[config.mk]
export PLATFORM = asap7
export DESIGN_NAME = line_buffer_row_sequencer
export DESIGN_NICKNAME = d
export VERILOG_FILES = /design/src/rtl/line_buffer_pkg.sv /design/src/rtl/line_buffer_row_sequencer.sv
export SDC_FILE = /design/constraint.sdc
export NUM_CORES = 1
export LEC_CHECK = 0
export BUFFER_PORTS_ARGS = -buffer_cell BUFx3_ASAP7_75t_R
export CAP_MARGIN = 10
export CORE_UTILIZATION = 59
export CORNER = WC
export DETAILED_ROUTE_END_ITERATION = 7
export PLACE_DENSITY = 0.83
export SLEW_MARGIN = 20
export SYNTH_ARGS = -nofsm -noshare
export SYNTH_HDL_FRONTEND = slang
export SYNTH_SLANG_ARGS = --single-unit
export TNS_END_PERCENT = 50
[constraint.sdc]
# times in ps, capacitances in fF
create_clock -name clk -period 835 [get_ports clk]
set_input_delay 83.5 -clock clk [delete_from_list [all_inputs] [get_ports clk]]
set_output_delay 83.5 -clock clk [all_outputs]
set_load 1 [all_outputs]
[src/rtl/line_buffer_pkg.sv]
// Shared types and width helpers for the line-buffer row sequencer.
package line_buffer_pkg;

    typedef enum logic [2:0] {
        S_IDLE,
        S_TOP_PAD,
        S_ROW,
        S_GAP,
        S_BOT_PAD,
        S_DONE
    } seq_state_e;

    localparam int unsigned MIN_CNT_W = 1;

    // Bits needed to hold 0..max_val, never narrower than one bit.
    function automatic int unsigned cnt_w(input int unsigned max_val);
        return (max_val < 1) ? MIN_CNT_W : $clog2(max_val + 1);
    endfunction

endpackage

[src/rtl/line_buffer_row_sequencer.sv]
// Emits one padded frame (top pad rows, data rows, bottom pad rows) as a column
// strobe stream with a fixed idle gap and a row_complete pulse after every row.
module line_buffer_row_sequencer
    import line_buffer_pkg::*;
#(
    parameter int unsigned KER_SIZE    = 3,
    parameter int unsigned INPUT_X_DIM = 3,
    parameter int unsigned INPUT_Y_DIM = 3,
    parameter int unsigned PAD         = 1,
    parameter int unsigned DATA_W      = 8,
    parameter int unsigned ROW_GAP     = KER_SIZE + 1
) (
    input  logic              clk,
    input  logic              rstn,
    input  logic              start,
    input  logic              abort,
    input  logic              in_valid,
    output logic              in_ready,
    input  logic [DATA_W-1:0] in_data,
    output logic              out_valid,
    output logic [DATA_W-1:0] out_data,
    output logic              out_pad,
    output logic              row_complete,
    output logic              frame_done,
    output logic              busy
);

    localparam int unsigned COL_W = cnt_w(INPUT_X_DIM - 1);
    localparam int unsigned ROW_W = cnt_w(2 * PAD + INPUT_Y_DIM);
    localparam int unsigned GAP_W = cnt_w(ROW_GAP - 1);

    localparam logic [COL_W-1:0] COL_LAST   = COL_W'(INPUT_X_DIM - 1);
    localparam logic [GAP_W-1:0] GAP_LAST   = GAP_W'(ROW_GAP - 1);
    localparam logic [GAP_W-1:0] GAP_RC     = GAP_W'(ROW_GAP - 2);
    localparam logic [ROW_W-1:0] R_TOP_END  = ROW_W'(PAD);
    localparam logic [ROW_W-1:0] R_DATA_END = ROW_W'(PAD + INPUT_Y_DIM);
    localparam logic [ROW_W-1:0] R_BOT_END  = ROW_W'(2 * PAD + INPUT_Y_DIM);

    if (ROW_GAP < 2) begin : g_bad_row_gap
        $error("ROW_GAP must be at least 2");
    end

    seq_state_e        state_q, state_d;
    logic [COL_W-1:0]  col_q, col_d;
    logic [ROW_W-1:0]  row_q, row_d, row_inc;
    logic [GAP_W-1:0]  gap_q, gap_d;

    logic              pad_row, accept;
    logic              out_valid_q, out_valid_d;
    logic [DATA_W-1:0] out_data_q, out_data_d;
    logic              out_pad_q, out_pad_d;
    logic              row_complete_q, row_complete_d;
    logic              frame_done_q, frame_done_d;

    always_ff @(posedge clk or negedge rstn) begin
        if (!rstn) begin
            state_q        <= S_IDLE;
            col_q          <= '0;
            row_q          <= '0;
            gap_q          <= '0;
            out_valid_q    <= 1'b0;
            out_data_q     <= '0;
            out_pad_q      <= 1'b0;
            row_complete_q <= 1'b0;
            frame_done_q   <= 1'b0;
        end else begin
            state_q        <= state_d;
            col_q          <= col_d;
            row_q          <= row_d;
            gap_q          <= gap_d;
            out_valid_q    <= out_valid_d;
            out_data_q     <= out_data_d;
            out_pad_q      <= out_pad_d;
            row_complete_q <= row_complete_d;
            frame_done_q   <= frame_done_d;
        end
    end

    always_comb begin
        state_d = state_q;
        col_d   = col_q;
        row_d   = row_q;
        gap_d   = gap_q;
        row_inc = row_q + ROW_W'(1);
        case (state_q)
            S_IDLE: begin
                if (start) begin
                    col_d   = '0;
                    row_d   = '0;
                    gap_d   = '0;
                    state_d = (PAD > 0) ? S_TOP_PAD : S_ROW;
                end
            end
            S_TOP_PAD, S_BOT_PAD, S_ROW: begin
                // Pad rows advance every cycle; data rows only on accepted pixels.
                if (state_q != S_ROW || in_valid) begin
                    if (col_q == COL_LAST) begin
                        col_d   = '0;
                        state_d = S_GAP;
                    end else begin
                        col_d = col_q + COL_W'(1);
                    end
                end
            end
            S_GAP: begin
                if (gap_q == GAP_LAST) begin
                    gap_d = '0;
                    row_d = row_inc;
                    if (row_inc < R_TOP_END)       state_d = S_TOP_PAD;
                    else if (row_inc < R_DATA_END) state_d = S_ROW;
                    else if (row_inc < R_BOT_END)  state_d = S_BOT_PAD;
                    else                           state_d = S_DONE;
                end else begin
                    gap_d = gap_q + GAP_W'(1);
                end
            end
            S_DONE:  state_d = S_IDLE;
            default: state_d = S_IDLE;
        endcase
        if (abort) begin
            state_d = S_IDLE;
            col_d   = '0;
            row_d   = '0;
            gap_d   = '0;
        end
    end

    always_comb begin
        pad_row        = (state_q == S_TOP_PAD) || (state_q == S_BOT_PAD);
        accept         = (state_q == S_ROW) && in_valid;
        in_ready       = (state_q == S_ROW);
        busy           = (state_q != S_IDLE);
        out_valid_d    = pad_row || accept;
        out_data_d     = accept ? in_data : (pad_row ? '0 : out_data_q);
        out_pad_d      = pad_row;
        // One gap cycle early so the delayed row reset clears before the next valid.
        row_complete_d = (state_q == S_GAP) && (gap_q == GAP_RC);
        frame_done_d   = (state_q == S_DONE);
    end

    assign out_valid    = out_valid_q;
    assign out_data     = out_data_q;
    assign out_pad      = out_pad_q;
    assign row_complete = row_complete_q;
    assign frame_done   = frame_done_q;

endmodule

[asap7_excerpts/config.mk]
# From asap7/config.mk (excerpt)
# The design's config.mk overrides what is set with ?=.
export DONT_USE_CELLS          = *x1p*_ASAP7* *xp*_ASAP7*
export DONT_USE_CELLS          += SDF* ICG*
export MIN_ROUTING_LAYER       ?= M2
export MIN_CLK_ROUTING_LAYER   ?= M4
export MAX_ROUTING_LAYER       ?= M7
[asap7_excerpts/tech.lef]
# From asap7/lef/asap7_tech_1x_201209.lef (excerpt)
LAYER M2
  TYPE ROUTING ;
  DIRECTION HORIZONTAL ;
  WIDTH 0.018 ;
  PITCH 0.045 0.036 ;
END M2
LAYER M3
  TYPE ROUTING ;
  DIRECTION VERTICAL ;
  PITCH 0.036 ;
  WIDTH 0.018 ;
END M3
LAYER M4
  TYPE ROUTING ;
  DIRECTION HORIZONTAL ;
  PITCH 0.048 ;
  WIDTH 0.024 ;
END M4
LAYER M5
  TYPE ROUTING ;
  DIRECTION VERTICAL ;
  PITCH 0.048 ;
  WIDTH 0.024 ;
END M5
LAYER M6
  TYPE ROUTING ;
  DIRECTION HORIZONTAL ;
  PITCH 0.064 ;
  WIDTH 0.032 ;
END M6
LAYER M7
  TYPE ROUTING ;
  DIRECTION VERTICAL ;
  PITCH 0.064 ;
  WIDTH 0.032 ;
  TYPE ROUTING ;
  DIRECTION VERTICAL ;
END M7
# From asap7/lef/asap7sc7p5t_28_R_1x_220121a.lef (excerpt)
SITE asap7sc7p5t
  CLASS CORE ;
  SIZE 0.054 BY 0.270 ;
END asap7sc7p5t
[asap7_excerpts/setRC.tcl]
# From asap7/setRC.tcl (excerpt)
# kohm/um and fF/um, for estimates until the routed wires are extracted.
set_layer_rc -layer M2 -resistance 4.62311E-02 -capacitance 1.84542E-01
set_layer_rc -layer M3 -resistance 3.63251E-02 -capacitance 1.53955E-01
set_layer_rc -layer M4 -resistance 2.03083E-02 -capacitance 1.89434E-01
set_layer_rc -layer M5 -resistance 1.93005E-02 -capacitance 1.71593E-01
set_layer_rc -layer M6 -resistance 1.18619E-02 -capacitance 1.76146E-01
set_layer_rc -layer M7 -resistance 1.25311E-02 -capacitance 1.47030E-01
set_wire_rc -signal -resistance 3.23151E-02 -capacitance 1.73323E-01
set_wire_rc -clock -resistance 5.13971E-02 -capacitance 1.44549E-01
[asap7_excerpts/cells.lib]
/* An excerpt, not the whole library; the values are those that the flow read. It holds, for a
   selection of cell families, the type with the most instances after synthesis of run 1. Some cells
   of the worst setup path after layout of run 1 are included. Delay tables are given for some arcs
   of that path, cut to the rows and columns near its slews and loads. The other tables are samples,
   cut to their first index points. All files have the units and conditions of the first. Other
   cells, attributes and tables are omitted. */
/* asap7/lib/NLDM/asap7sc7p5t_AO_RVT_SS_nldm_211120.lib.gz */
library (asap7sc7p5t_AO_RVT_SS_nldm_211120) {
  delay_model : table_lookup;
  capacitive_load_unit (1,ff);
  leakage_power_unit : "1pW";
  time_unit : "1ps";
  voltage_unit : "1V";
  nom_temperature : 100;
  nom_voltage : 0.63;
  operating_conditions (PVT_0P63V_100C) {
    process : 1;
    temperature : 100;
    voltage : 0.63;
  }
  cell (AO32x1_ASAP7_75t_R) {
    area : 0.11664;
    leakage_power () {
      value : 1602.66;
    }
    pin (Y) {
      direction : output;
      function : "(A1 * A2 * A3) + (B1 * B2)";
    }
    pin (A1) {
      direction : input;
      capacitance : 0.466978;
    }
    pin (A2) {
      direction : input;
      capacitance : 0.382854;
    }
    pin (A3) {
      direction : input;
      capacitance : 0.431154;
    }
    pin (B1) {
      direction : input;
      capacitance : 0.415392;
    }
    pin (B2) {
      direction : input;
      capacitance : 0.373094;
    }
  }
}
/* asap7/lib/NLDM/asap7sc7p5t_INVBUF_RVT_SS_nldm_220122.lib.gz */
library (asap7sc7p5t_INVBUF_RVT_SS_nldm_211120) {
  lu_table_template (delay_template_7x7_x1) {
    variable_1 : input_net_transition;
    variable_2 : total_output_net_capacitance;
  }
  cell (BUFx3_ASAP7_75t_R) {
    area : 0.08748;
    leakage_power () {
      value : 2828.85;
    }
    pin (Y) {
      direction : output;
      function : "A";
      timing () {
        related_pin : "A";
        timing_sense : positive_unate;
        timing_type : combinational;
        cell_rise (delay_template_7x7_x1) {
          index_1 ("40, 80, 160, 320");
          index_2 ("1.44, 2.88, 5.76");
          values ( \
            "33.8486, 37.6256, 44.2903", \
            "43.5504, 47.4832, 54.324", \
            "57.0291, 61.3566, 68.4197", \
            "75.1665, 80.082, 87.7301" \
          );
        }
      }
    }
    pin (A) {
      direction : input;
      capacitance : 0.587707;
    }
  }
  cell (INVx1_ASAP7_75t_R) {
    area : 0.04374;
    leakage_power () {
      value : 707.158;
    }
    pin (Y) {
      direction : output;
      function : "!A";
      timing () {
        related_pin : "A";
        timing_sense : negative_unate;
        timing_type : combinational;
        cell_rise (delay_template_7x7_x1) {
          index_1 ("80, 160, 320");
          index_2 ("0.72, 1.44, 2.88, 5.76");
          values ( \
            "26.7299, 36.0015, 49.924, 70.5385", \
            "35.0102, 47.861, 67.3146, 96.2208", \
            "45.5214, 63.2034, 89.6068, 130.32" \
          );
        }
      }
    }
    pin (A) {
      direction : input;
      capacitance : 0.578766;
    }
  }
}
/* asap7/lib/NLDM/asap7sc7p5t_SEQ_RVT_SS_nldm_220123.lib */
library (asap7sc7p5t_SEQ_RVT_SS_nldm_220123) {
  lu_table_template (delay_template_7x7) {
    variable_1 : input_net_transition;
    variable_2 : total_output_net_capacitance;
  }
  power_lut_template (passive_power_template_7x1) {
    variable_1 : input_transition_time;
  }
  cell (DFFASRHQNx1_ASAP7_75t_R) {
    area : 0.37908;
    leakage_power () {
      value : 4004.39;
    }
    pin (QN) {
      direction : output;
      function : "IQN";
      timing () {
        related_pin : "CLK";
        timing_sense : non_unate;
        timing_type : rising_edge;
        cell_fall (delay_template_7x7) {
          index_1 ("20, 40, 80, 160");
          index_2 ("5.76, 11.52, 23.04");
          values ( \
            "129.978, 162.66, 220.817", \
            "136.878, 169.595, 227.733", \
            "147.952, 180.674, 238.76", \
            "163.615, 196.357, 254.443" \
          );
        }
      }
    }
    pin (CLK) {
      direction : input;
      capacitance : 0.433982;
      internal_power () {
        when : "(!D * !RESETN * !SETN * !QN)";
        rise_power (passive_power_template_7x1) {
          index_1 ("5, 10, 20");
          values ( \
            "0.212268, 0.210696, 0.208206" \
          );
        }
      }
    }
    pin (D) {
      direction : input;
      capacitance : 0.527811;
    }
    pin (RESETN) {
      direction : input;
      capacitance : 0.704025;
    }
    pin (SETN) {
      direction : input;
      capacitance : 1.02641;
    }
    ff (IQN,IQNN) {
      clear : "!SETN";
      clocked_on : "CLK";
      next_state : "!D";
      preset : "!RESETN";
    }
  }
}
/* asap7/lib/NLDM/asap7sc7p5t_SIMPLE_RVT_SS_nldm_211120.lib.gz */
library (asap7sc7p5t_SIMPLE_RVT_SS_nldm_211120) {
  lu_table_template (delay_template_7x7_x1) {
    variable_1 : input_net_transition;
    variable_2 : total_output_net_capacitance;
  }
  cell (AND3x1_ASAP7_75t_R) {
    area : 0.08748;
    leakage_power () {
      value : 1507.8;
    }
    pin (Y) {
      direction : output;
      function : "(A * B * C)";
      timing () {
        related_pin : "C";
        timing_sense : positive_unate;
        timing_type : combinational;
        cell_rise (delay_template_7x7_x1) {
          index_1 ("40, 80");
          index_2 ("5.76, 11.52");
          values ( \
            "76.3289, 113.352", \
            "83.0765, 120.132" \
          );
        }
      }
    }
    pin (A) {
      direction : input;
      capacitance : 0.548668;
    }
    pin (B) {
      direction : input;
      capacitance : 0.511133;
    }
    pin (C) {
      direction : input;
      capacitance : 0.510343;
    }
  }
}
Word level (Yosys, flattened, before mapping):

Cells that the tools add are included.
W data, S select, Z words.

* register bits after elaboration: 22
* bits in latches: 0
* bits in writable memories: 0
* ROM bits: 0
* bits of input ports: 13
* word-level logic and storage cells: 66
* memories: 0

* $add $sub $neg: 3
* multipliers: 0
* div/mod/pow operators: 0
* $lt $le $gt $ge: 3
* eq/ne operators: 13
* shift-type cells: 0
* muxes and demuxes: 23
* bitwise gates (word level): 0
* reductions and logical operators: 15

Operators by type and width (count)
* $mux W3: 10
* $mux W8: 2
* $mux W2: 6
* $ne A3 B3 Y1 const B: 4
* $pmux W3 S3: 1
* $reduce_bool A3 Y1: 3
* $pmux W2 S2: 2
* $eq A2 B2 Y1 const B: 3
* $eq A3 B2 Y1 const B: 2
* $eq A3 B3 Y1 const B: 2
* $lt A3 B3 Y1 const B: 2
* $pmux W3 S2: 1
* $reduce_and A3 Y1: 2
* $add A2 B1 Y2 const B: 2
* $reduce_and A4 Y1: 1
* $add A3 B1 Y3 const B: 1
* $eq A3 B1 Y1 const B: 1
* $logic_not A3 Y1: 1
* $logic_or A1 B1 Y1: 3
* $lt A3 B1 Y1 const B: 1
* $ne A3 B2 Y1 const B: 1
* $reduce_or A3 Y1: 1
* $logic_and A1 B1 Y1: 2
* $reduce_and A2 Y1: 1
* other kinds (2): 2

Longest topological paths before layout:

Gate-level depths: netlist of run 1.

* word-level depth: 8
* gate-level depth with buffers: 7

Least setup slack after synthesis of run 1:

OpenSTA, ideal clock, no wires.

* path kind: reg-to-reg
* from: register state_q[0]
* to: register row_q[2]
* arrival time: 340.0 ps
* required time: 795.5 ps
* path slack: 455.5 ps
* cell stages (with the launch flop): 7
* buffers on the path: 1
* cell sequence: DFFASRHQNx1 BUFx6f XOR2x1 OA21x2 AO221x1 OR3x1 OAI21x1

* cells in the longest elaborated chain, start to end: 3
* elaborated cells between the ends (all ways): 8

RTL lines
* from (decl): line line_buffer_row_sequencer.sv:43 `seq_state_e state_q, state_d;`
* from (signal assigned): line line_buffer_row_sequencer.sv:67 `state_q <= state_d;`
* $eq A3 B2 Y1 or $logic_not A3 Y1 (tied branches): line line_buffer_row_sequencer.sv:85 `case (state_q)`
* $ne A3 B3 Y1 (no line), or another cell as far along
* $reduce_and A3 Y1 (no line) or $mux W3 (tied branches)
* to (signal assigned): line line_buffer_row_sequencer.sv:69 `row_q <= row_d;`
* to (decl): line line_buffer_row_sequencer.sv:45 `logic [ROW_W-1:0] row_q, row_d, row_inc;`

Parallel ways exist; a longest one is shown, timed or not.
A chain may end at the register's enable or synchronous reset.

Final worst setup path of run 1:

* from: register state_q[1]
* to: output in_ready

* cells in the longest elaborated chain, start to end: 1

RTL lines
* $eq A3 B2 Y1: line line_buffer_row_sequencer.sv:131 `in_ready = (state_q == S_ROW);`
* to (decl): line line_buffer_row_sequencer.sv:18 `output logic in_ready,`

No other way between the ends.

Use of the excerpt's cells after synthesis of run 1:

Cells by type
* INVx1: count 25, area of all instances 1.094 um^2
* DFFASRHQNx1: count 22, area of all instances 8.340 um^2
* AO32x1: count 9, area of all instances 1.050 um^2
* BUFx3: count 8, area of all instances 0.700 um^2
* AND3x1: count 7, area of all instances 0.612 um^2
* other types (22): count 54, area of all instances 5.570 um^2
* all cells: count 125, area of all instances 17.365 um^2

Worst setup path after layout of run 1, arc by arc:

Loads are pin plus wire capacitance. Wire resistance can move a delay away from a plain table lookup.

* path kind: reg-to-output
* clock arrival at the launching flip-flop: 71.0 ps

Arc by arc
* DFFASRHQNx1: pins CLK -> QN, edge in and out rise -> fall, wire delay to the input 0.0 ps, input slew 59.3 ps, load 7.29 fF, cell delay 150.7 ps
* INVx1: pins A -> Y, edge in and out fall -> rise, wire delay to the input 0.2 ps, input slew 104.3 ps, load 2.49 fF, cell delay 50.8 ps
* AND3x1: pins C -> Y, edge in and out rise -> rise, wire delay to the input 0.2 ps, input slew 62.8 ps, load 6.43 fF, cell delay 83.9 ps
* BUFx3: pins A -> Y, edge in and out rise -> rise, wire delay to the input 1.3 ps, input slew 104.4 ps, load 1.13 fF, cell delay 46.8 ps

* arrival time: 404.9 ps
* required time: 751.5 ps
* path slack: 346.6 ps

==> metrics.yaml, run 1 <==
ir_drop_uv: 2280
r2r_slack_ps: 393
m2_usage: 0.141
clkSinkCount: 22
port_buffers: 26
yosysWarnings: 1
clk_latency_ps: 71
grt_usage: 0.0663
wire_per_inst_um: 1.44
netlist_area_sq_um: 17.4
grt_max_degree: 23
h-tree-depth: 1
cp_max_fo: 10
max_freq_mhz: 2050
grt_pass1_vias: 1169
rows: 19
hold_ws_ps: 5.06
hold_path_class: "input port to async pin"
via_count: 1171
timing.rr.end: "state_q[2]$_DFFE_PN0P_"
final_net_count: 177
final.setup.tns_ps: 0
ctsResizeCount: 0
report.final.setup_viol: 0
crit_chain: "INVx1 -> AND3x1 -> BUFx3"
rsz0062_at_grt: "no"
hold_viol_final: 0
maxCapViolCount: 0
rr_startpoint: "state_q[1]$_DFFE_PN0P_"
io_pins: 27
tightest_slew_ps: 148
drt_wl_total_um: 290
slowest_stage: "DFFASRHQNx1"
end_kind: "output pin"
postCtsSetupBuffers: 0
ys_ff_latch: 22
cts_root_buf: "BUFx2"
critical_path_required_ps: 752
cp.arrival_ps: 405
grt_busiest_layer: "M2"
finalCriticalPeriod_ps: 488
numCtsBuffers: 3
cpPeakStageDelay_ps: 151
syn_inst: 125
cts_hold_buffers: 0
cts_tree: "built"
relSlewSlack: 0.538
antennaDiodeCount: 0
gp_congestion: 0.480
drv_slew: 0
grt_use_m4: 0.0130
synth_cell_types: 27
status: "completed"
p_leak_uw: 0.195
floorplan.initialDensity: 0.633
ys_seq_area_frac: 0.480
dieArea_sq_um: 55.1
grt.overflow.total: 0
grt_use_m3: 0.133
firstDrtPassIters: 2
dieWidth_um: 7.43
startpoint_type: "flip-flop"
die_y_um: 7.43
clk_pin_slew_ps: 59
worstSetupPathType: "flip-flop to output pin"
grt_pass1_wl_um: 488
reg2reg_depth: 5
synthToLayoutAreaGrowth_pct: 19.2
viasPerCell: 5.83
path_delay_family: "flip-flops"
powerDensity_mw_per_mm2: 4570
worst-path-buf-inv: 2
drtIter0Drc: 46
drc: 0
avgSynthCellArea_sq_um: 0.139
clock_skew_ps: 8.23
finalCritPeriodShare: 0.585
detail-route-antenna-nets: 0
clk_path_buf_depth: 2
layout-drive-gt1-share: 0.301
post-dp-hpwl_um: 230
core-area_sq_um: 27.4
[cell usage after synthesis]
library cell,count,area [sq um]
XOR2x1,1,0.175
NOR2x1,5,0.437
AOI21x1,1,0.117
OAI21x1,3,0.350
XOR2x2,1,0.160
INVx1,25,1.09
AND4x1,2,0.204
BUFx4f,1,0.117
OA21x2,6,0.612
BUFx6f,2,0.292
AO32x1,9,1.05
OR3x1,1,0.0875
AO221x1,1,0.146
INVx2,1,0.0583
OR2x2,5,0.437
AOI211x1,1,0.175
AO22x1,3,0.394
NAND2x1,4,0.350
TIEHIx1,1,0.0437
BUFx2,2,0.146
DFFASRHQNx1,22,8.34
AO21x1,6,0.525
XNOR2x2,1,0.160
AOI22x1,1,0.146
AND3x1,7,0.612
AND2x2,5,0.437
BUFx3,8,0.700
[cell usage in the layout, fill, tap and decap left out, drive strengths merged, types with 2 or more instances in the layout]
master,Yosys,routed
INV,26,27
BUF,13,29
OAI21,3,3
AND4,2,2
NAND2,4,4
XOR2,2,2
AO22,3,3
AND2,5,5
AO21,6,6
OR2,5,5
DFFASRHQN,22,22
AND3,7,7
NOR2,5,5
TIEHI,1,22
OA21,6,6
AO32,9,9
[worst register-to-register path, stage delays in order, from the launching register on]
cell	delay [ps]
DFFASRHQNx1	151
XOR2x1	60
OA21x2	49
AO221x1	67
OR3x1	64
OAI21x1	16
[per-stage QoR]
step / setup WS [ps] / util / instance area [sq um] / total power, uW / instances
after global routing: 334 / 0.755 / 20.7 / 98.6 / 201
after CTS: 349 / 0.755 / 20.7 / 95.0 / 201
after detailed placement: 408 / 0.744 / 20.4 / 84.7 / 197
final: 347 / 0.755 / 20.7 / 94.6 / 201
after floorplan: 456 / - / 18.3 / 80.0 / 146
after global placement: 419 / 0.744 / 20.4 / 83.0 / 197
[metal layers]
layer	vias to the layer above	routed length [um]
M1	454	-
M2	615	99
M3	78	148
M4	24	21
M5	0	21
M6	0	0
M7	-	0
[registers in the layout, indices dropped and copies added, names as in the netlist]
signal / cells
gap_q: 2
row_complete: 1
col_q: 2
state_q: 3
row_q: 3
out_data: 8
out_valid: 1
frame_done: 1
out_pad: 1
[cells by family after synthesis]
logic type | Yosys count | synth area share
and+or+nand+nor | 29 | 0.148
AOI/OAI and AO/OA | 31 | 0.202
DFF | 22 | 0.480
xor gates and xnor gates | 3 | 0.0285
other | 1 | 0.00252
buffers and inverters | 39 | 0.139
[layout make-up]
cell class | instances | area (sq um)
fill | 150 | 6.72
inverter | 26 | 1.15
sequential | 22 | 8.34
multi-input combinational | 63 | 6.58
clock buffer | 3 | 0.219
clock inverter | 1 | 0.0729
tie | 22 | 0.962
timing repair buffer | 26 | 2.27
tap | 38 | 1.11
[worst max-delay path by stage]
stage	slack (ps)	to	cells past startpoint	from
after global placement	419	state_q[2]$_DFFE_PN0P_	5	state_q[1]$_DFFE_PN0P_
final	347	in_ready	3	state_q[1]$_DFFE_PN0P_
after detailed placement	408	state_q[2]$_DFFE_PN0P_	5	state_q[1]$_DFFE_PN0P_
after CTS	349	in_ready	3	state_q[1]$_DFFE_PN0P_
after global routing	334	in_ready	3	state_q[1]$_DFFE_PN0P_
after floorplan	456	row_q[2]$_DFFE_PN0P_	6	state_q[0]$_DFFE_PN0P_
[power breakdown]
group / internal, uW / switching (uW) / leakage, uW / total, uW
Sequential: 28.8 / 6.08 / 0.0443 / 34.9
Clock: 3.33 / 7.30 / 0.00389 / 10.6
Combinational: 25.9 / 23.0 / 0.147 / 49.0
No activity file was read; power rests on OpenSTA's default activity.
==> run 2: changes to the inputs <==
--- a/config.mk
+++ b/config.mk
@@ -5,12 +5,13 @@
 export SDC_FILE = /design/constraint.sdc
 export NUM_CORES = 1
 export LEC_CHECK = 0
+export ABC_AREA = 1
 export BUFFER_PORTS_ARGS = -buffer_cell BUFx3_ASAP7_75t_R
 export CAP_MARGIN = 10
-export CORE_UTILIZATION = 59
+export CORE_UTILIZATION = 50
 export CORNER = WC
 export DETAILED_ROUTE_END_ITERATION = 7
-export PLACE_DENSITY = 0.83
+export PLACE_DENSITY = 0.74
 export SLEW_MARGIN = 20
 export SYNTH_ARGS = -nofsm -noshare
 export SYNTH_HDL_FRONTEND = slang
==> constraint.sdc (replaced) <==
# times in ps, capacitances in fF
create_clock -name clk -period 400 [get_ports clk]
set_input_delay 40 -clock clk [delete_from_list [all_inputs] [get_ports clk]]
set_output_delay 40 -clock clk [all_outputs]
set_load 1 [all_outputs]
==> run 2 against run 1 <==
Against the previous run:
- clock power is 120% higher
- total power is 120% higher
- flip-flop and latch count stayed put
- wire length rose by 11%
- die area is 25% higher
- clock skew fell by 1.6 ps
- setup slack got worse by 320 ps
- worst hold slack improved by 8.2 ps
- combinational power is 150% higher
- global-route usage decreased by 0.32 points
- non-clock buffer count increased by 15
- utilization shrank 11 points
- largest cell class is now multi-input gates
- highest routed layer unchanged
==> metrics.yaml, run 2 <==
status: "completed"  # unchanged
yosysMostFrequentCell: "INVx1"  # unchanged
synth_common_cells: "INVx1, DFFASRHQNx1, NAND2x1, NOR2x1, OAI21x1"  # was INVx1, DFFASRHQNx1, AO32x1
internal-power_uw: 118  # was 58.0 uW
ys_seq_area_frac: 0.421  # was 0.480
core-area_sq_um: 38.9  # was 27.4 sq um
tightest_slew_ps: 148  # about the same
utilization: 0.646  # was 0.755
synthToLayoutAreaGrowth_pct: 26.7  # was 19.2%
avgSynthCellArea_sq_um: 0.142  # was 0.139 sq um
grt_pass1_wl_um: 562  # was 488 um
p_leak_uw: 0.251  # was 0.195 uW
cts_root_buf: "BUFx2"  # unchanged
pwr-share-comb: 0.578  # was 0.519
pwr-share-seq: 0.312  # was 0.369
end_kind: "flip-flop"  # was output pin
clk_latency_ps: 72  # was 71 ps
slowest_stage: "DFFASRHQNx1"  # unchanged
syn_inst: 140  # was 125
worstSetupPathType: "flip-flop to flip-flop"  # was flip-flop to output pin
floorplan.initialDensity: 0.510  # was 0.633
max_freq_mhz: 2680
grt.overflow.total: 0  # unchanged
fillers: 196  # was 150
synth_area_leader_cell: "DFFASRHQNx1"  # unchanged
clk_pin_slew_ps: 61  # was 59 ps
gp_congestion: 0.503  # was 0.480
drv_slew: 0  # unchanged
numCtsBuffers: 3  # unchanged
h-tree-depth: 1  # unchanged
layout-drive-gt1-share: 0.310  # was 0.301
synth-async-reset-ratio: 1.00  # unchanged
critical_path_required_ps: 452  # was 752 ps
yosysWarnings: 1  # unchanged
drc: 0  # unchanged
cts_tree: "built"  # unchanged
finalCritPeriodShare: 0.934
port_buffers: 26  # unchanged
hp-start: "in_data[5]"
cp.arrival_ps: 425  # was 405 ps
crit_chain: "BUFx6f -> NOR2x1 -> NAND3x1 -> NOR2x1 -> INVx2 -> NAND2x1 -> NOR2x1 -> OAI21x1"  # was INVx1 -> AND3x1 -> BUFx3
powerDensity_mw_per_mm2: 8380  # was 4570 mW/mm^2
netlist_area_sq_um: 19.8  # was 17.4 sq um
r2r_slack_ps: 27  # was 393 ps
multiInputGateArea_sq_um: 8.95  # was 6.58 sq um
reg2reg_depth: 8  # was 5
final_net_count: 217  # was 177
timing.rr.end: "state_q[2]$_DFFE_PN0P_"  # unchanged
firstDrtPassIters: 2  # unchanged
final_cell_mix: "INVx1, BUFx3, DFFASRHQNx1, TIEHIx1, BUFx2"  # was BUFx3, INVx1, DFFASRHQNx1, TIEHIx1, AO32x1
clk_path_buf_depth: 2  # unchanged
antennaDiodeCount: 0  # unchanged
hold_depth: 3
final.setup.tns_ps: 0  # unchanged
cpPeakStageDelay_ps: 106  # was 151 ps
grt_usage: 0.0632  # was 0.0663
power_frac_clock: 0.110  # was 0.112
maxCapViolCount: 0  # unchanged
clock_skew_ps: 6.60  # was 8.23 ps
relSlewSlack: 0.537  # was 0.538
postCtsSetupBuffers: 0  # unchanged
clkSinkCount: 22  # unchanged
hold_end: "out_data[5]$_DFFE_PN0P_"
register_area_sq_um: 8.34  # unchanged
synth_ff_type: "DFFASRHQNx1"  # unchanged
viasPerCell: 5.36  # was 5.83
via_count: 1334  # was 1,171
dieWidth_um: 8.30  # was 7.43 um
hold_path_class: "input port to flip-flop"  # was input port to async pin
sw_frac_of_total: 0.436  # was 0.385
dieArea_sq_um: 68.8  # was 55.1 sq um
cp_max_fo: 9  # was 10
drtIter0Drc: 28  # was 46
ir_drop_uv: 2730  # was 2280 uV
detail-route-antenna-nets: 0  # unchanged
wire_per_inst_um: 1.29  # was 1.44 um
ys_ff_latch: 22  # unchanged
synth_area_leaders: "DFFASRHQNx1, NAND3x1, OAI21x1"  # was DFFASRHQNx1, INVx1, AO32x1
largest_register_ff_count: 8  # unchanged
rr_startpoint: "state_q[0]$_DFFE_PN0P_"  # was state_q[1]$_DFFE_PN0P_
rows: 23  # was 19
rsz0062_at_grt: "no"  # unchanged
p_sw_uw: 91.7  # was 36.4 uW
grt_pass1_vias: 1303  # was 1,169
startpoint_type: "flip-flop"  # unchanged
synth_top_area_share: 0.421  # was 0.480
cp_common_cell: "NOR2x1"
post-dp-hpwl_um: 257  # was 230 um
grt_max_degree: 23  # unchanged
hold_viol_final: 0  # unchanged
io_pins: 27  # unchanged
drt_wl_total_um: 321  # was 290 um
final_common_cell: "INVx1"  # was BUFx3
die_y_um: 8.30  # was 7.43 um
finalCriticalPeriod_ps: 373
synth_cell_types: 23  # was 27
report.final.setup_viol: 0  # unchanged
## run 2: worst max-delay path: cells and delay by family, from the launching register on
kind                   cells  cell delay, ps
buffers and inverters      2              72
and+or+nand+nor            5             151
DFF                        1             106
AOI/OAI and AO/OA          1              20
## run 2: per-stage QoR
| stage | cell area, sq um | hold slack (ps) | power [uW] | setup slack (ps) | instances |
|---|---|---|---|---|---|
| 2_1_floorplan | 20.7 | 11.8 | 164 | 43.7 | 161 |
| 3_3_place_gp | 24.0 | 56.5 | 186 | 27.0 | 234 |
| 3_5_place_dp | 24.0 | 57.4 | 188 | 18.6 | 234 |
| 4_1_cts | 25.1 | 11.0 | 212 | 16.4 | 249 |
| 5_1_grt | 25.1 | 6.89 | 221 | 8.95 | 249 |
| 6_report | 25.1 | 13.3 | 210 | 26.5 | 249 |
## run 2: area by class of cell
type	instances	share of cell area
clock buffers	3	0.00871
clock inverters	1	0.00290
inverters	36	0.0679
multi-input cells	78	0.356
flip-flops and latches	22	0.332
well taps	46	0.0534
tie cells	22	0.0383
repair buffers	41	0.140
## run 2: how the worst max path moves through the flow
stage,startpoint,to,slack (ps),cells after the start
after floorplan,state_q[0]$_DFFE_PN0P_,state_q[2]$_DFFE_PN0P_,44,8
after global placement,state_q[2]$_DFFE_PN0P_,state_q[2]$_DFFE_PN0P_,27,8
after detailed placement,state_q[2]$_DFFE_PN0P_,state_q[2]$_DFFE_PN0P_,19,8
after CTS,state_q[2]$_DFFE_PN0P_,state_q[2]$_DFFE_PN0P_,16,8
after global routing,state_q[2]$_DFFE_PN0P_,row_q[1]$_DFFE_PN0P_,9,8
final,state_q[0]$_DFFE_PN0P_,state_q[2]$_DFFE_PN0P_,27,8
## run 2: cell families after synthesis
group | synth area share
AND/OR/NAND/NOR | 0.280
buffers and inverters | 0.126
AO/OA/AOI/OAI | 0.155
flip-flops | 0.421
XOR/XNOR | 0.0162
other | 0.00221
## run 2: layer usage
layer	up-vias	global-route usage	wire length [um]
M4	18	0.0177	26
M1	531	-	-
M3	66	0.129	158
M2	719	0.139	123
M7	-	0	0
M6	0	0	0
M5	0	0.0224	11
## run 2: power groups by stage
| stage | Sequential (uW) | Combinational [uW] | Clock, uW |
|---|---|---|---|
| detailed placement | 67.1 | 121 | 0 |
| CTS | 65.9 | 122 | 23.7 |
| floorplan | 67.3 | 96.6 | 0 |
| finish | 65.7 | 122 | 23.1 |
| global placement | 67.1 | 119 | 0 |
| global route | 66.5 | 129 | 25.2 |
## run 2: what timing repair did
item                                    4_1_cts  5_1_grt
hold endpoints to repair                     31        0
gates resized for setup                       0        1
endpoints found under the setup margin        0        2
hold buffers                                 11        0
==> run 3: changes to the inputs <==
--- a/config.mk
+++ b/config.mk
@@ -6,7 +6,7 @@
 export NUM_CORES = 1
 export LEC_CHECK = 0
 export ABC_AREA = 1
-export BUFFER_PORTS_ARGS = -buffer_cell BUFx3_ASAP7_75t_R
+export BUFFER_PORTS_ARGS = -buffer_cell BUFx2_ASAP7_75t_R
 export CAP_MARGIN = 10
 export CORE_UTILIZATION = 50
 export CORNER = WC
==> run 3 against run 2 <==
Against the previous run:
- via count fell by 2.3%
- clock skew is 0.75 ps higher
- total power is 0.18% higher
- final area decreased by 1.7%
- clock power up 21%
- final cell count fell by 0.80%
- highest routed layer unchanged
- flip-flop and latch count unchanged
- sequential power is essentially flat
- global-route usage increased by 0.23 points
- critical path depth unchanged
- die area did not move
==> metrics.yaml, run 3 (synthesis gave the netlist of run 2 again) <==
status: "completed"  # unchanged
timing.rr.end: "row_q[0]$_DFFE_PN0P_"  # was state_q[2]$_DFFE_PN0P_
cts_tree: "built"  # unchanged
cp.arrival_ps: 431  # was 425 ps
end_kind: "flip-flop"  # unchanged
relSlewSlack: 0.526  # was 0.537
via_count: 1303  # was 1,334
wl_m4_um: 26  # unchanged
report.final.setup_viol: 0  # unchanged
r2r_slack_ps: 14  # was 27 ps
largest_register_ff_count: 8  # unchanged
post-dp-hpwl_um: 263  # was 257 um
tightest_slew_ps: 152  # was 148 ps
drtIter0Drc: 13  # was 28
ctsResizeCount: 0  # unchanged
grt.overflow.total: 0  # unchanged
final.setup.tns_ps: 0  # unchanged
gp_congestion: 0.501  # was 0.503
grt_pass1_vias: 1329  # was 1,303
drv_slew: 0  # unchanged
firstDrtPassIters: 3  # was 2
ir_drop_uv: 2210  # was 2730 uV
final_net_count: 215  # was 217
grt_pass1_wl_um: 566  # was 562 um
hold_ws_ps: 3.09  # was 13.3 ps
utilization: 0.635  # was 0.646
detail-route-antenna-nets: 0  # unchanged
drt_wl_total_um: 339  # was 321 um
drc: 0  # unchanged
final_cell_mix: "BUFx2, INVx1, DFFASRHQNx1, TIEHIx1"  # was INVx1, BUFx3, DFFASRHQNx1, TIEHIx1, BUFx2
wl_m3_um: 177  # was 158 um
dieArea_sq_um: 68.8  # unchanged
highest_layer: "M5"  # unchanged
finalCritPeriodShare: 0.966  # was 0.934
rr_startpoint: "state_q[2]$_DFFE_PN0P_"  # was state_q[0]$_DFFE_PN0P_
clkSinkCount: 22  # unchanged
viasPerCell: 5.28  # was 5.36
dieWidth_um: 8.30  # unchanged
worst_slack_ps: 13.6  # was 26.5 ps
powerDensity_mw_per_mm2: 8540  # was 8380 mW/mm^2
grt_usage: 0.0654  # was 0.0632
rows: 23  # unchanged
clk_pin_slew_ps: 59  # was 61 ps
worstSetupPathType: "flip-flop to flip-flop"  # unchanged
port_buffers: 26  # unchanged
finalCriticalPeriod_ps: 386  # was 373 ps
numCtsBuffers: 3  # unchanged
place_ws_ps: 19.9  # was 18.6 ps
drt-m2-wl_um: 123  # unchanged
clk_latency_ps: 71  # was 72 ps
antennaDiodeCount: 0  # unchanged
clk_path_buf_depth: 2  # unchanged
maxCapViolCount: 0  # unchanged
io_pins: 27  # unchanged
layout-drive-gt1-share: 0.303  # was 0.310
clock_skew_ps: 7.35  # was 6.60 ps
hold_viol_final: 0  # unchanged
critical_path_required_ps: 445  # was 452 ps
hold_path_class: "input port to async pin"  # was input port to flip-flop
h-tree-depth: 1  # unchanged
final_common_cell: "BUFx2"  # was INVx1
core-area_sq_um: 38.9  # unchanged
grt_max_degree: 23  # unchanged
floorplan.initialDensity: 0.510  # unchanged
rsz0062_at_grt: "no"  # unchanged
cts_root_buf: "BUFx2"  # unchanged
max_freq_mhz: 2590  # was 2680 MHz
die_y_um: 8.30  # unchanged
reg2reg_depth: 8  # unchanged
p_leak_uw: 0.233  # was 0.251 uW
synthToLayoutAreaGrowth_pct: 24.5  # was 26.7%
cp_max_fo: 5  # was 9
wire_per_inst_um: 1.37  # was 1.29 um
startpoint_type: "flip-flop"  # unchanged
==> run 3: how the worst max path moves through the flow <==
stage | from | end | slack, ps
after floorplan | state_q[0]$_DFFE_PN0P_ | state_q[2]$_DFFE_PN0P_ | 44
after global placement | state_q[2]$_DFFE_PN0P_ | state_q[2]$_DFFE_PN0P_ | 27
after detailed placement | state_q[2]$_DFFE_PN0P_ | state_q[2]$_DFFE_PN0P_ | 20
after CTS | state_q[2]$_DFFE_PN0P_ | row_q[0]$_DFFE_PN0P_ | 16
after global routing | state_q[2]$_DFFE_PN0P_ | state_q[2]$_DFFE_PN0P_ | 0.5
final | state_q[2]$_DFFE_PN0P_ | row_q[0]$_DFFE_PN0P_ | 14
==> run 3: critical path, cell delays in order, from the launching register on <==
cell and delay, ps:
DFFASRHQNx1 99, BUFx2 54, INVx3 25, NOR3x1 32, INVx1 23, AOI21x1 45
AND2x4 49, INVx3 14, OAI21x1 17
==> run 3: area by class of cell <==
cell class / count / area (sq um)
flip-flops and latches: 22 / 8.34
clock buffers: 4 / 0.394
fillers: 207 / 14.2
tie cells: 22 / 0.962
inverters: 36 / 1.71
multi-input cells: 78 / 8.95
repair buffers: 39 / 2.99
well taps: 46 / 1.34
==> run 3: routing by layer <==
layer  vias to the layer above  GRT usage
M1                         527          -
M2                         703      0.125
M3                          57      0.148
M4                          16     0.0213
M5                           0     0.0237
M6                           0          0
M7                           -          0
==> run 3: timing repair <==
action	4_1_cts	5_1_grt
hold buffers	9	0
endpoints found under the hold margin	30	0
setup endpoints to repair	0	0
setup buffers	0	0
==> run 3: where the power goes <==
part | switching, uW | internal [uW]
clock network | 15.4 | 12.6
logic | 69.6 | 47.2
registers | 6.22 | 59.5
total | 91.2 | 119
==> run 3: through the flow <==
| stage | cell area [sq um] | std cells | total power, uW |
|---|---|---|---|
| 2_1_floorplan | 20.7 | 161 | 164 |
| 3_3_place_gp | 23.6 | 234 | 181 |
| 3_5_place_dp | 23.6 | 234 | 183 |
| 4_1_cts | 24.7 | 247 | 212 |
| 5_1_grt | 24.7 | 247 | 220 |
| 6_report | 24.7 | 247 | 211 |
